--- config.mk ---
export PLATFORM = asap7
export DESIGN_NAME = counter_ctrl
export DESIGN_NICKNAME = d
export VERILOG_FILES = /design/src/rtl/counter_ctrl.sv
export SDC_FILE = /design/constraint.sdc
export NUM_CORES = 1
export LEC_CHECK = 0
export BUFFER_PORTS_ARGS = -buffer_cell BUFx3_ASAP7_75t_R
export CAP_MARGIN = 15
export CORE_ASPECT_RATIO = 1.5
export CORE_MARGIN = 2
export CORE_UTILIZATION = 50
export CORNER = TC
export CTS_BUF_LIST = BUFx4_ASAP7_75t_R
export CTS_CLUSTER_DIAMETER = 8
export DETAILED_ROUTE_END_ITERATION = 16
export PLACE_DENSITY_LB_ADDON = 0.05
export RECOVER_POWER = 25
export SETUP_SLACK_MARGIN = 40.0
export SYNTH_ARGS = -nofsm -noshare
export SYNTH_HDL_FRONTEND = slang
export SYNTH_SLANG_ARGS = --single-unit
--- constraint.sdc ---
# times in ps, capacitances in fF
create_clock -name clock -period 289 [get_ports clock]
set_clock_uncertainty 20 [all_clocks]
set_input_delay 14.45 -clock clock [delete_from_list [all_inputs] [get_ports clock]]
set_output_delay 14.45 -clock clock [all_outputs]
set_load 2 [all_outputs]
--- src/rtl/counter_ctrl.sv ---
// -----------------------------------------------------------------------------
// counter_ctrl
//   Sequencing controller for the 4-bit enable counter. Generates prescaled
//   ctr_enable ticks, issues ctr_clear pulses to the counter's active-high
//   reset, and watches the counter's count feedback against a programmable
//   terminal value in one-shot or auto-reload mode.
//
//   Optional feature macro: COUNT_CTRL_WRAPCNT_EN
//     When defined, adds output wraps[7:0], a saturating count of
//     auto-reload terminal events.
//
// Ports
//   clock       in   system clock, rising edge
//   reset       in   asynchronous, active-low
//   start       in   strobe: run / resume
//   stop        in   strobe: pause
//   clear       in   strobe: abort to IDLE and zero the counter
//   mode        in   0 = one-shot, 1 = auto-reload (sampled continuously)
//   limit       in   terminal count (sampled continuously)
//   prescale    in   tick every prescale+1 RUN cycles
//   count       in   counter feedback
//   ctr_enable  out  combinational tick to the counter
//   ctr_clear   out  registered one-cycle clear pulse to the counter
//   busy        out  high in RUN or PAUSE
//   done        out  registered one-cycle terminal pulse
//   state       out  IDLE=00 RUN=01 PAUSE=10 DONE=11
//   wraps       out  (COUNT_CTRL_WRAPCNT_EN only) auto-reload event count
//
// Control strobes: start/stop/clear carry no handshake. Each is a level
// sampled on every rising edge; a high level for one cycle is one command.
// When several are high together, clear wins over stop, stop over the
// terminal condition, and the terminal condition over start.
// -----------------------------------------------------------------------------
module counter_ctrl #(
   parameter int COUNT_W    = 4,
   parameter int PRESCALE_W = 8
) (
   input  logic                  clock,
   input  logic                  reset,
   input  logic                  start,
   input  logic                  stop,
   input  logic                  clear,
   input  logic                  mode,
   input  logic [COUNT_W-1:0]    limit,
   input  logic [PRESCALE_W-1:0] prescale,
   input  logic [COUNT_W-1:0]    count,
   output logic                  ctr_enable,
   output logic                  ctr_clear,
   output logic                  busy,
   output logic                  done,
   output logic [1:0]            state
`ifdef COUNT_CTRL_WRAPCNT_EN
   ,
   output logic [7:0]            wraps
`endif
);

   typedef enum logic [1:0] {
      S_IDLE  = 2'b00,
      S_RUN   = 2'b01,
      S_PAUSE = 2'b10,
      S_DONE  = 2'b11
   } state_t;

   state_t                state_q;
   logic [PRESCALE_W-1:0] presc;

   logic in_run;
   logic tick_due;
   logic at_limit;
   logic term;

   assign in_run   = (state_q == S_RUN);
   // >= rather than == so that lowering prescale below the running presc
   // value fires on the next cycle instead of waiting for presc to wrap.
   assign tick_due = (presc >= prescale);
   assign at_limit = (count == limit);
   // During the ctr_clear cycle the count input is stale (the counter only
   // clears at the closing edge), so the terminal compare is masked.
   assign term     = in_run & at_limit & ~ctr_clear;

   assign ctr_enable = in_run & tick_due & ~at_limit & ~ctr_clear & ~stop & ~clear;
   assign busy       = (state_q == S_RUN) | (state_q == S_PAUSE);
   assign state      = state_q;

   always_ff @(posedge clock or negedge reset) begin
      if (!reset) begin
         state_q   <= S_IDLE;
         presc     <= '0;
         ctr_clear <= 1'b0;
         done      <= 1'b0;
`ifdef COUNT_CTRL_WRAPCNT_EN
         wraps     <= 8'd0;
`endif
      end else begin
         // Pulses default low and are raised for exactly one cycle below.
         ctr_clear <= 1'b0;
         done      <= 1'b0;
         if (clear) begin
            state_q   <= S_IDLE;
            ctr_clear <= 1'b1;
            presc     <= '0;
`ifdef COUNT_CTRL_WRAPCNT_EN
            wraps     <= 8'd0;
`endif
         end else begin
            case (state_q)
               S_IDLE, S_DONE: begin
                  if (start) begin
                     state_q   <= S_RUN;
                     ctr_clear <= 1'b1;
                     presc     <= '0;
`ifdef COUNT_CTRL_WRAPCNT_EN
                     wraps     <= 8'd0;
`endif
                  end
               end
               S_RUN: begin
                  if (stop) begin
                     state_q <= S_PAUSE;   // presc held for resume
                  end else if (term) begin
                     done <= 1'b1;
                     if (!mode) begin
                        state_q <= S_DONE;
                     end else begin
                        ctr_clear <= 1'b1;
                        presc     <= '0;
`ifdef COUNT_CTRL_WRAPCNT_EN
                        if (wraps != 8'hFF) wraps <= wraps + 8'd1;
`endif
                     end
                  end else begin
                     presc <= tick_due ? '0 : presc + PRESCALE_W'(1);
                  end
               end
               S_PAUSE: begin
                  if (start) state_q <= S_RUN;   // resume without clearing
               end
               default: state_q <= S_IDLE;
            endcase
         end
      end
   end

endmodule

--- asap7_excerpts/config.mk ---
# From asap7/config.mk (excerpt)
# A value set with ?= is a default, which the design's own settings replace.
export DONT_USE_CELLS          = *x1p*_ASAP7* *xp*_ASAP7*
export DONT_USE_CELLS          += SDF* ICG*
export MIN_ROUTING_LAYER       ?= M2
export MIN_CLK_ROUTING_LAYER   ?= M4
export MAX_ROUTING_LAYER       ?= M7
--- asap7_excerpts/tech.lef ---
# From asap7/lef/asap7_tech_1x_201209.lef (excerpt)
LAYER M2
  TYPE ROUTING ;
  DIRECTION HORIZONTAL ;
  WIDTH 0.018 ;
  PITCH 0.045 0.036 ;
END M2
LAYER M3
  TYPE ROUTING ;
  DIRECTION VERTICAL ;
  PITCH 0.036 ;
  WIDTH 0.018 ;
END M3
LAYER M4
  TYPE ROUTING ;
  DIRECTION HORIZONTAL ;
  PITCH 0.048 ;
  WIDTH 0.024 ;
END M4
LAYER M5
  TYPE ROUTING ;
  DIRECTION VERTICAL ;
  PITCH 0.048 ;
  WIDTH 0.024 ;
END M5
LAYER M6
  TYPE ROUTING ;
  DIRECTION HORIZONTAL ;
  PITCH 0.064 ;
  WIDTH 0.032 ;
END M6
LAYER M7
  TYPE ROUTING ;
  DIRECTION VERTICAL ;
  PITCH 0.064 ;
  WIDTH 0.032 ;
  TYPE ROUTING ;
  DIRECTION VERTICAL ;
END M7
# From asap7/lef/asap7sc7p5t_28_R_1x_220121a.lef (excerpt)
SITE asap7sc7p5t
  CLASS CORE ;
  SIZE 0.054 BY 0.270 ;
END asap7sc7p5t
--- asap7_excerpts/setRC.tcl ---
# From asap7/setRC.tcl (excerpt)
# Resistance in kohm and capacitance in fF, per um of wire. Final timing uses extracted values instead.
set_layer_rc -layer M2 -resistance 4.62311E-02 -capacitance 1.84542E-01
set_layer_rc -layer M3 -resistance 3.63251E-02 -capacitance 1.53955E-01
set_layer_rc -layer M4 -resistance 2.03083E-02 -capacitance 1.89434E-01
set_layer_rc -layer M5 -resistance 1.93005E-02 -capacitance 1.71593E-01
set_layer_rc -layer M6 -resistance 1.18619E-02 -capacitance 1.76146E-01
set_layer_rc -layer M7 -resistance 1.25311E-02 -capacitance 1.47030E-01
set_wire_rc -signal -resistance 3.23151E-02 -capacitance 1.73323E-01
set_wire_rc -clock -resistance 5.13971E-02 -capacitance 1.44549E-01
--- asap7_excerpts/cells.lib ---
/* Excerpt of the cell library that the flow read, with its values unchanged. It holds, for a
   selection of cell families, the type with the most total area after synthesis of run 1. It also
   covers part of the worst setup path after synthesis of run 1. Delay tables are given for some
   arcs of that path. All files have the units and conditions of the first. Other cells, attributes
   and tables are omitted. */
/* asap7/lib/NLDM/asap7sc7p5t_OA_RVT_TT_nldm_211120.lib.gz */
library (asap7sc7p5t_OA_RVT_TT_nldm_211120) {
  delay_model : table_lookup;
  capacitive_load_unit (1,ff);
  leakage_power_unit : "1pW";
  time_unit : "1ps";
  voltage_unit : "1V";
  input_threshold_pct_fall : 50;
  input_threshold_pct_rise : 50;
  nom_temperature : 25;
  nom_voltage : 0.7;
  output_threshold_pct_fall : 50;
  output_threshold_pct_rise : 50;
  slew_lower_threshold_pct_fall : 10;
  slew_lower_threshold_pct_rise : 10;
  slew_upper_threshold_pct_fall : 90;
  slew_upper_threshold_pct_rise : 90;
  operating_conditions (PVT_0P7V_25C) {
    process : 1;
    temperature : 25;
    voltage : 0.7;
  }
  lu_table_template (delay_template_7x7_x1) {
    variable_1 : input_net_transition;
    variable_2 : total_output_net_capacitance;
  }
  cell (OA211x2_ASAP7_75t_R) {
    area : 0.11664;
    pin (Y) {
      direction : output;
      function : "(A1 * B * C) + (A2 * B * C)";
      max_capacitance : 92.16;
      timing () {
        related_pin : "A1";
        timing_sense : positive_unate;
        timing_type : combinational;
        cell_rise (delay_template_7x7_x1) {
          index_1 ("5, 10, 20, 40, 80, 160, 320");
          index_2 ("1.44, 2.88, 5.76, 11.52, 23.04, 46.08, 92.16");
          values ( \
            "26.0492, 30.1948, 37.1163, 49.3414, 72.4842, 118.121, 209.116", \
            "27.4444, 31.5952, 38.5085, 50.7298, 73.8825, 119.529, 210.524", \
            "30.5091, 34.6449, 41.5378, 53.7815, 76.9395, 122.585, 213.587", \
            "36.2462, 40.3988, 47.3054, 59.5607, 82.7075, 128.369, 219.378", \
            "44.6327, 48.8613, 55.8159, 68.2865, 91.5128, 137.177, 228.186", \
            "55.7245, 60.074, 67.189, 79.3784, 102.921, 148.786, 239.724", \
            "69.3454, 74.2282, 81.7586, 94.1657, 117.352, 162.999, 254.447" \
          );
        }
      }
    }
    pin (A1) {
      direction : input;
      capacitance : 0.488092;
    }
    pin (A2) {
      direction : input;
      capacitance : 0.516908;
    }
    pin (B) {
      direction : input;
      capacitance : 0.393812;
    }
    pin (C) {
      direction : input;
      capacitance : 0.404454;
    }
  }
  cell (OAI22x1_ASAP7_75t_R) {
    area : 0.1458;
    leakage_power () {
      value : 175.944;
    }
    pin (Y) {
      direction : output;
      function : "(!A1 * !A2) + (!B1 * !B2)";
      max_capacitance : 46.08;
    }
    pin (A1) {
      direction : input;
      capacitance : 1.07027;
    }
    pin (A2) {
      direction : input;
      capacitance : 1.2082;
    }
    pin (B1) {
      direction : input;
      capacitance : 0.978748;
    }
    pin (B2) {
      direction : input;
      capacitance : 1.12179;
    }
  }
}
/* asap7/lib/NLDM/asap7sc7p5t_SEQ_RVT_TT_nldm_220123.lib */
library (asap7sc7p5t_SEQ_RVT_TT_nldm_220123) {
  cell (DFFASRHQNx1_ASAP7_75t_R) {
    area : 0.37908;
    leakage_power () {
      value : 288.555;
    }
    pin (QN) {
      direction : output;
      function : "IQN";
      max_capacitance : 46.08;
    }
    pin (CLK) {
      direction : input;
      capacitance : 0.462899;
    }
    pin (D) {
      direction : input;
      capacitance : 0.561679;
    }
    pin (RESETN) {
      direction : input;
      capacitance : 0.73979;
    }
    pin (SETN) {
      direction : input;
      capacitance : 1.07945;
    }
    ff (IQN,IQNN) {
      clear : "!SETN";
      clocked_on : "CLK";
      next_state : "!D";
      preset : "!RESETN";
    }
  }
}
/* asap7/lib/NLDM/asap7sc7p5t_SIMPLE_RVT_TT_nldm_211120.lib.gz */
library (asap7sc7p5t_SIMPLE_RVT_TT_nldm_211120) {
  lu_table_template (delay_template_7x7_x1) {
    variable_1 : input_net_transition;
    variable_2 : total_output_net_capacitance;
  }
  cell (OR2x2_ASAP7_75t_R) {
    area : 0.08748;
    leakage_power () {
      value : 150.186;
    }
    pin (Y) {
      direction : output;
      function : "(A) + (B)";
      max_capacitance : 92.16;
      timing () {
        related_pin : "B";
        timing_sense : positive_unate;
        timing_type : combinational;
        cell_fall (delay_template_7x7_x1) {
          index_1 ("5, 10, 20, 40, 80, 160, 320");
          index_2 ("1.44, 2.88, 5.76, 11.52, 23.04, 46.08, 92.16");
          values ( \
            "22.7402, 26.1801, 31.8515, 41.8772, 60.9155, 98.477, 173.418", \
            "24.0987, 27.5225, 33.2169, 43.2571, 62.3079, 99.8879, 174.817", \
            "27.3217, 30.7461, 36.4453, 46.491, 65.5452, 103.114, 178.033", \
            "33.2661, 36.7419, 42.4701, 52.54, 71.5134, 109.112, 184.046", \
            "41.655, 45.286, 51.1951, 61.4608, 80.6826, 118.15, 193.069", \
            "53.1033, 57.0376, 63.2255, 73.6393, 92.5639, 130.781, 205.428", \
            "68.0405, 72.4828, 79.3239, 90.0236, 109.318, 146.76, 221.716" \
          );
        }
      }
    }
    pin (A) {
      direction : input;
      capacitance : 0.506717;
    }
    pin (B) {
      direction : input;
      capacitance : 0.520764;
    }
  }
}
## Word level (Yosys, flattened, before mapping)

Cells that the tools add are included.

| storage, ports and cells | value |
|---|---|
| flip-flop bits (word level) | 12 |
| output and inout bits | 6 |

| cells by class | value |
|---|---|
| $add $sub $neg | 1 |
| mux-type cells | 23 |
| eq/ne operators | 10 |
| bitwise gates (word level) | 12 |
| reductions and logical operators | 6 |
| $lt $le $gt $ge | 1 |

Operator list:

| kind | number |
|---|---|
| 8-bit 2-to-1 mux | 6 |
| 8-bit one-hot mux with 2 select lines | 1 |
| 2-bit 2-to-1 mux | 5 |
| 1-bit 2-to-1 mux | 9 |
| 8-bit by 1-bit adder with 8-bit output, second input constant | 1 |
| 8-bit >= comparator | 1 |
| 4-bit != test, second input constant | 2 |
| 1-bit bitwise AND | 7 |
| 3-bit != test, second input constant | 2 |
| 2-bit equality test, second input constant | 2 |
| 4-bit equality test | 1 |
| 4-bit by 3-bit != test with 1-bit output, second input constant | 1 |
| 1-bit inverter | 4 |
| 2-bit one-hot mux with 2 select lines | 1 |
| 4-bit AND reduction | 1 |
| 3-bit by 1-bit != test with 1-bit output, second input constant | 1 |
| 3-bit AND reduction | 1 |
| 3-bit nonzero test | 1 |
| 3-bit OR reduction | 1 |
| 2-bit by 1-bit equality test with 1-bit output, second input constant | 1 |
| 2-bit zero test | 1 |
| 1-bit one-hot mux with 2 select lines | 1 |
| 2-bit OR reduction | 1 |
| 1-bit bitwise OR | 1 |

## Longest topological paths before layout

Gate-level depths: netlist of run 1.

| logic depth | value |
|---|---|
| depth in word-level cells | 7 |
| depth in mapped cells | 9 |

## Worst setup path before layout of run 1

No wires, ideal clock.

| timing path | value |
|---|---|
| path kind | register to register |
| from | register presc[1] |
| to | register presc[6] |
| setup slack | -25.4 ps |
| clock period less this slack | 314.4 ps |
| path buffers | 2 |
| stages on the path, launching flop included | 9 |
| data arrival time | 266.0 ps |
| data required time | 240.6 ps |
| cell sequence | DFFASRHQNx1 > OA211x2 > AO211x2 > AOI21x1 > OR4x1 > BUFx6f > OR2x2 > BUFx6f > OAI22x1 |

| on the way | value |
|---|---|
| cells in the longest elaborated chain, start to end | 6 |

RTL lines:

| item | line | source |
|---|---|---|
| from (decl) | 66 | `logic [PRESCALE_W-1:0] presc;` |
| from (signal assigned) | 133 | `presc <= tick_due ? '0 : presc + PRESCALE_W'(1);` |
| 8-bit by 1-bit adder with 8-bit output / 8-bit >= comparator (equally long branches) | 133, 76 |  |
| 8-bit 2-to-1 mux (*) | 133 |  |
| 8-bit 2-to-1 mux (*) | 121 | `end else if (term) begin` |
| 8-bit 2-to-1 mux (*) | 119 | `if (stop) begin` |
| 8-bit one-hot mux with 2 select lines (*) | 107 | `case (state_q)` |
| 8-bit 2-to-1 mux (*) | 99 | `if (clear) begin` |

Every way passes the cells marked *; elsewhere a longest branch is shown, timed or not. The select of a mux whose other input is x is not followed.
A chain may end at the register's enable or synchronous reset.

## Worst setup path after layout of run 1

| timing path | value |
|---|---|
| from | register presc[4] |
| to | output port ctr_enable |

| on the way | value |
|---|---|
| cells in the longest elaborated chain, start to end | 6 |

RTL lines:

| item | line | source |
|---|---|---|
| 8-bit >= comparator | 76 | `assign tick_due = (presc >= prescale);` |
| 1-bit bitwise AND (5 in series) | 82 | `assign ctr_enable = in_run & tick_due & ~at_limit & ~ctr_clear & ~stop & ~clear;` |
| to (decl) | 47 | `output logic ctr_enable,` |

No other way between the ends.

## The excerpt's cells in the synthesized netlist of run 1

Instances and area:

| cell type | number | area (um^2) |
|---|---|---|
| DFFASRHQNx1 | 12 | 4.549 |
| OAI22x1 | 8 | 1.166 |
| OR2x2 | 9 | 0.787 |
| OA211x2 | 4 | 0.467 |
| types not in the excerpt (24) | 76 | 7.654 |
| total | 109 | 14.624 |

## Cell delays on the worst setup path before layout of run 1

No wires, ideal clock.

| launch | value |
|---|---|
| path kind | register to register |
| launch clock arrival | 0.0 ps |

Arc by arc:

| cell type | arc | edge in and out | input slew (ps) | load capacitance (fF) | arc delay (ps) | arrival at the output (ps) |
|---|---|---|---|---|---|---|
| DFFASRHQNx1 | CLK -> QN | rise -> rise | 0.0 | 4.56 | 71.5 | 71.5 |
| OA211x2 | A1 -> Y | rise -> rise | 53.2 | 0.89 | 37.4 | 108.9 |
| AO211x2 | A1 -> Y | rise -> rise | 12.8 | 0.96 | 28.1 | 137.0 |
| AOI21x1 | A2 -> Y | rise -> fall | 11.3 | 1.07 | 10.3 | 147.3 |
| OR4x1 | B -> Y | fall -> fall | 13.0 | 1.20 | 38.7 | 186.0 |
| BUFx6f | A -> Y | fall -> fall | 17.5 | 5.41 | 22.3 | 208.4 |
| OR2x2 | B -> Y | fall -> fall | 10.9 | 1.20 | 23.8 | 232.2 |
| BUFx6f | A -> Y | fall -> fall | 10.4 | 6.33 | 20.5 | 252.7 |
| OAI22x1 | B1 -> Y | fall -> rise | 11.9 | 0.56 | 13.4 | 266.0 |

| at the end point | value |
|---|---|
| data arrival time | 266.0 ps |
| data required time | 240.6 ps |
| setup slack | -25.4 ps |

==> results of run 1 <==
==> metrics by stage <==
step	power (mW)	cells	setup TNS, ps	area, um^2	utilization (%)
final	0.110	226	-8.77	21.6	80.4
after global routing	0.114	226	-24.3	21.6	80.4
after CTS	0.108	224	-9.88	21.3	79.3
after detailed placement	0.0716	203	-0.0225	19.5	72.8
after global placement	0.0711	203	0	19.5	72.8
after floorplan	0.0574	120	-137	15.1	-
==> worst max-delay path, delay by kind of cell (launching register included) <==
kind,cells,cell delay (ps)
AO/OA/AOI/OAI,2,49
flip-flops,1,62
buffers and inverters,1,17
XOR/XNOR,1,38
AND/OR/NAND/NOR,1,49
==> how the worst max path moves through the flow <==
| stage | end | depth (start not counted) | slack (ps) |
|---|---|---|---|
| after detailed placement | presc[0] | 7 | -0.02 |
| after global placement | presc[4] | 8 | 2 |
| after global routing | ctr_enable | 5 | -16 |
| final | ctr_enable | 5 | -9 |
| after CTS | ctr_enable | 5 | -10 |
| after floorplan | presc[6] | 8 | -25 |
==> final cells by class <==
| cell class | instances | area (um^2) |
|---|---|---|
| clock buffers | 3 | 0.306 |
| inverters | 12 | 0.569 |
| tie cells | 12 | 0.525 |
| repair buffers | 61 | 5.37 |
| flip-flops and latches | 12 | 4.55 |
| fillers | 129 | 5.26 |
| well taps | 46 | 1.34 |
| multi-input cells | 80 | 8.91 |
==> power groups by stage <==
stage / clock, mW / sequential, mW / combinational [mW]
finish: 0.0328 / 0.0317 / 0.0456
global route: 0.0348 / 0.0318 / 0.0476
CTS: 0.0333 / 0.0320 / 0.0430
detailed placement: 0 / 0.0327 / 0.0388
global placement: 0 / 0.0328 / 0.0383
floorplan: 0 / 0.0335 / 0.0238
==> cells in the mapped netlist <==
library cell / number / area (um^2)
BUFx4f: 1 / 0.117
AO211x2: 1 / 0.233
OA211x2: 4 / 0.467
OA21x2: 9 / 0.919
OAI22x1: 8 / 1.17
TIEHIx1: 1 / 0.0437
DFFASRHQNx1: 12 / 4.55
AND3x1: 3 / 0.262
NOR2x1: 5 / 0.437
OR5x1: 1 / 0.117
XOR2x2: 1 / 0.160
AO22x1: 1 / 0.131
AOI21x1: 2 / 0.233
MAJx2: 1 / 0.131
OA22x2: 2 / 0.292
XOR2x1: 4 / 0.700
OR3x2: 1 / 0.102
OR3x1: 9 / 0.787
OR4x1: 3 / 0.306
XNOR2x2: 3 / 0.481
OAI21x1: 1 / 0.117
OR2x2: 9 / 0.787
AND5x1: 1 / 0.117
NAND2x1: 8 / 0.700
INVx1: 11 / 0.481
AND2x2: 3 / 0.262
BUFx6f: 3 / 0.437
INVx4: 1 / 0.0875
==> timing repair <==
item                       in CTS  in global routing
setup buffers                   5                  2
setup endpoints to repair      10                 11
gates resized for setup         1                  2
pin swaps                       7                  3
hold endpoints to repair       18                  0
hold buffers                   13                  0
==> layer usage <==
metal | wire (um) | track usage, % | vias to the layer above
M2 | 111 | 8.64 | 675
M4 | 30 | 2.06 | 27
M5 | 27 | 2.94 | 0
M1 | - | - | 502
M3 | 176 | 9.63 | 66
M6 | 0 | 0 | 0
M7 | 0 | 0 | -
==> registers in the layout (all words and copies together) (netlist names) <==
register / count
ctr_clear: 1
state: 2
done: 1
presc: 8
==> cells by family after synthesis <==
logic type | Yosys count | synth area share (%)
compound gates | 28 | 24.3
fa+ha+maj | 1 | 0.897
simple gates | 43 | 26.5
xor+xnor | 8 | 9.17
flops | 12 | 31.1
buf+inv | 16 | 7.68
other cells | 1 | 0.299
==> layout by cell type (no fill, tap or decap), types with 3 or more instances in the layout <==
cell / count
OR4x1: 3
OA21x2: 9
TIEHIx1: 12
BUFx4: 3
BUFx3: 43
XNOR2x2: 3
NOR2x1: 5
XOR2x1: 4
DFFASRHQNx1: 12
BUFx2: 14
OAI22x1: 8
AND3x1: 3
BUFx6f: 4
OR2x2: 9
INVx1: 11
NAND2x1: 8
AND2x2: 3
OR3x1: 9
OA211x2: 4
==> results.sh, run 1 <==
export IMPL_pin_count=28
export IMPL_min_delay_start="start"
export IMPL_fin_ws_ps=-8.77
export IMPL_fin_crit_sh_pct=103
export IMPL_avgSynthCellArea_um2=0.134
export IMPL_rsz0062_at_grt="yes"
export IMPL_hold_slack_ps=3.67
export IMPL_ys_seq_area_share_pct=31.1
export IMPL_h_tree_depth=1
export IMPL_cts_tree="done"
export IMPL_synth_seq_cells=12
export IMPL_cts_num_sinks=12
export IMPL_ff2ff_setup_slack_ps=5
export IMPL_grt_ovfl_total=0
export IMPL_vias=1270
export IMPL_clockBufferDepth=2
export IMPL_grt_pass1_wl_um=554
export IMPL_grt_max_degree=13
export IMPL_required_ps=255
export IMPL_syn_area_um2=14.6
export IMPL_period_needed_ps=298
export IMPL_clockRootBuffer="BUFx4"
export IMPL_first_iter_violations=7
export IMPL_sw_frac_of_total_pct=31.9
export IMPL_die_w_um=8.42
export IMPL_max_stage_delay_ps=62
export IMPL_cellLeakagePower_nw=18.8
export IMPL_dp_slack_ps=-0.0225
export IMPL_regToRegStartpoint="state[1]"
export IMPL_grt_pass1_vias=1285
export IMPL_cp_startpoint="presc[4]"
export IMPL_core_area_um2=26.8
export IMPL_synth_cells=109
export IMPL_dp_hpwl_um=270
export IMPL_setup_viol=1
export IMPL_gp_congestion=0.583
export IMPL_cp_arrival_ps=263
export IMPL_status="finished, violations left"
export IMPL_combPwrFrac_pct=41.4
export IMPL_wire_per_inst_um=1.52
export IMPL_end_kind="primary output"
export IMPL_wirelength_um=344
export IMPL_ir_worst_vdd_mv=3.35
export IMPL_power_switching_uw=35.1
export IMPL_rows=23
export IMPL_slew_headroom_pct=83.5
export IMPL_holdPathStages=5
export IMPL_die_y_um=10.6
export IMPL_maxSlewViolCount=0
export IMPL_p_int_uw=75.0
export IMPL_crit_slowest_cell="DFFASRHQNx1"
export IMPL_finalHoldViolations=0
export IMPL_clockPowerShare_pct=29.8
export IMPL_cts_buffers=3
export IMPL_viasPerCell=5.62
export IMPL_seqPwrFrac_pct=28.8
export IMPL_diodes=0
export IMPL_pwr_density_cell_nw_per_um2=5100
export IMPL_cp_start_kind="flop"
export IMPL_drt_pass1_iter_count=4
export IMPL_antenna_left=0
export IMPL_worstSkewPairLatency_ps=47
export IMPL_min_to="ctr_clear"
export IMPL_cp_cell_sequence="XNOR2x2, OR5x1, AOI21x1, OA211x2, BUFx6f"
export IMPL_ys_types=28
export IMPL_r2r_cells=8
export IMPL_path_clk_slew_ps=15
export IMPL_die_area_um2=89.4
export IMPL_drive_gt1_share_pct=55.0
export IMPL_violations="setup timing"
export IMPL_r2r_end="presc[0]"
export IMPL_fmax_mhz=3360
export IMPL_nNetsFinal=204
export IMPL_path_max_fanout=2
export IMPL_area_growth_syn_to_layout_pct=47.5
export IMPL_max_cap_violations=0
export IMPL_path_class="flop to primary output"
export IMPL_track_usage_pct=4.77
export IMPL_tightest_slew_ps=52.7
export IMPL_io_buffers=27
export IMPL_hold_path_class="primary input to flop"
export IMPL_start_util_pct=54.5
export IMPL_yosysWarningCount=1
export IMPL_drc=0
(Power assumes the default switching activity.)
==> inputs of run 2 (changes only) <==
RECOVER_POWER = unset   (was 25)
==> run 2 against run 1 <==
The run still ends with setup timing unresolved. Register-to-register slack is essentially flat. First-iteration DRC count is the same. Final cell count is the same. Via count is the same. Total power is essentially flat. Sequential cell count is the same. Non-clock buffer count is the same.
==> results.sh, run 2 (synthesis results as in run 1) <==
export IMPL_clockRootBuffer="BUFx4"
export IMPL_cp_start_kind="flop"
export IMPL_antenna_left=0
export IMPL_wirelength_um=344
export IMPL_vias=1270
export IMPL_placed_area_um2=19.5
export IMPL_max_stage_delay_ps=62
export IMPL_viasPerCell=5.62
export IMPL_pin_count=28
export IMPL_fillers=128
export IMPL_cp_startpoint="presc[4]"
export IMPL_finalInstanceArea_um2=21.6
export IMPL_path_class="flop to primary output"
export IMPL_wire_per_inst_um=1.52
export IMPL_ir_worst_vdd_mv=3.35
export IMPL_max_cap_violations=0
export IMPL_gp_congestion=0.583
export IMPL_cts_buffers=3
export IMPL_crit_cells=5
export IMPL_path_clk_slew_ps=15
export IMPL_core_area_um2=26.8
export IMPL_final_cell_mix="44 x BUFx3, 13 x BUFx2, 12 x DFFASRHQNx1, 12 x TIEHIx1, 11 x INVx1"
export IMPL_area_growth_syn_to_layout_pct=47.6
export IMPL_seqPwrFrac_pct=28.7
export IMPL_ff2ff_setup_slack_ps=5
export IMPL_slew_headroom_pct=83.6
export IMPL_status="finished, violations left"
export IMPL_maxSlewViolCount=0
export IMPL_cp_arrival_ps=263
export IMPL_cts_tree="done"
export IMPL_sw_frac_of_total_pct=31.8
export IMPL_track_usage_pct=4.77
export IMPL_start_util_pct=54.5
export IMPL_crit_family="flip-flops"
export IMPL_clockPowerShare_pct=29.8
export IMPL_cellLeakagePower_nw=18.8
export IMPL_clockBufferDepth=2
export IMPL_grt_ovfl_total=0
export IMPL_largest_register="presc"
export IMPL_total_power_uw=110
export IMPL_fmax_mhz=3360
export IMPL_required_ps=255
export IMPL_grt_pass1_wl_um=554
export IMPL_cts_num_sinks=12
export IMPL_fin_tns_setup_ps=-8.75
export IMPL_die_y_um=10.6
export IMPL_fin_ws_ps=-8.75
export IMPL_nNetsFinal=204
export IMPL_diodes=0
export IMPL_die_w_um=8.42
export IMPL_dp_hpwl_um=270
export IMPL_fin_crit_sh_pct=103
export IMPL_grt_max_degree=13
export IMPL_drt_pass1_iter_count=4
export IMPL_r2r_end="presc[0]"
export IMPL_cp_cell_sequence="XNOR2x2, OR5x1, AOI21x1, OA211x2, BUFx6f"
export IMPL_finalHoldViolations=0
export IMPL_end_kind="primary output"
export IMPL_setup_viol=1
export IMPL_hold_path_class="primary input to flop"
export IMPL_h_tree_depth=1
export IMPL_grt_pass1_vias=1285
export IMPL_io_buffers=27
export IMPL_period_needed_ps=298
export IMPL_dp_slack_ps=-0.0225
export IMPL_drc=0
export IMPL_violations="setup timing"
export IMPL_p_int_uw=75.1
export IMPL_crit_slowest_cell="DFFASRHQNx1"
export IMPL_rsz0062_at_grt="yes"
export IMPL_largest_register_ffs=8
export IMPL_cp_buffers_inverters=1
export IMPL_worstSkewPairLatency_ps=47
export IMPL_r2r_cells=8
export IMPL_tightest_slew_ps=52.6
export IMPL_path_max_fanout=2
export IMPL_drive_gt1_share_pct=55.0
export IMPL_finish_utilization_pct=80.4
export IMPL_rows=23
export IMPL_endpoint="ctr_enable"
export IMPL_mostFrequentLayoutCell="BUFx3"
export IMPL_die_area_um2=89.4
export IMPL_power_switching_uw=35.0
export IMPL_regToRegStartpoint="state[1]"
export IMPL_combPwrFrac_pct=41.5
export IMPL_first_iter_violations=7
export IMPL_pwr_density_cell_nw_per_um2=5100
-- run 2: layer usage --
layer | wire, um | vias up | part of all wire, % | track usage, %
M5 | 27 | 0 | 7.8 | 2.94
M6 | 0 | 0 | 0 | 0
M3 | 175 | 66 | 51 | 9.63
M4 | 30 | 27 | 8.7 | 2.06
M1 | - | 502 | - | -
M2 | 110 | 675 | 32 | 8.64
M7 | 0 | - | 0 | 0
-- run 2: how the worst min path moves through the flow --
| stage | from | endpoint | slack (ps) | depth (start not counted) |
|---|---|---|---|---|
| finish | start | ctr_clear | 4 | 5 |
| global route | stop | ctr_clear | 4 | 5 |
| CTS | start | ctr_clear | 2 | 5 |
| detailed placement | reset | presc[7] | -6 | 1 |
| global placement | reset | done | -6 | 1 |
| floorplan | reset | ctr_clear | -27 | 0 |
-- run 2: cell type report --
cell class	instances	area [um^2]	area share, %
tie cells	12	0.525	2.43
well taps	46	1.34	6.22
inverters	12	0.569	2.64
repair buffers	61	5.38	24.9
flip-flops and latches	12	4.55	21.1
clock buffers	3	0.306	1.42
multi-input cells	80	8.91	41.3
-- run 2: repair_timing --
action | in CTS | in global routing
pin swaps | 7 | 3
gates resized for setup | 1 | 2
hold buffers | 13 | 0
endpoints found under the hold margin | 18 | 0
endpoints found under the setup margin | 10 | 11
setup buffers | 5 | 2
-- run 2: stage by stage --
stage | std cells | hold WS [ps]
6_report | 226 | 3.68
2_1_floorplan | 120 | -26.7
3_3_place_gp | 203 | -6.11
3_5_place_dp | 203 | -5.84
5_1_grt | 226 | 3.63
4_1_cts | 224 | 1.57
-- run 2: power by group through the flow --
stage	clock network [mW]	registers [mW]	logic, mW
4_1_cts	0.0333	0.0320	0.0430
5_1_grt	0.0348	0.0318	0.0477
2_1_floorplan	0	0.0335	0.0238
6_report	0.0328	0.0317	0.0457
3_3_place_gp	0	0.0328	0.0383
3_5_place_dp	0	0.0327	0.0388
-- run 2: worst reg2reg max path, stage by stage, from the launching register on --
cell         delay, ps
DFFASRHQNx1         61
BUFx6f              26
INVx4               10
OR3x1               22
NOR2x1              15
OR4x1               46
BUFx3               26
OR3x1               32
OAI21x1              9
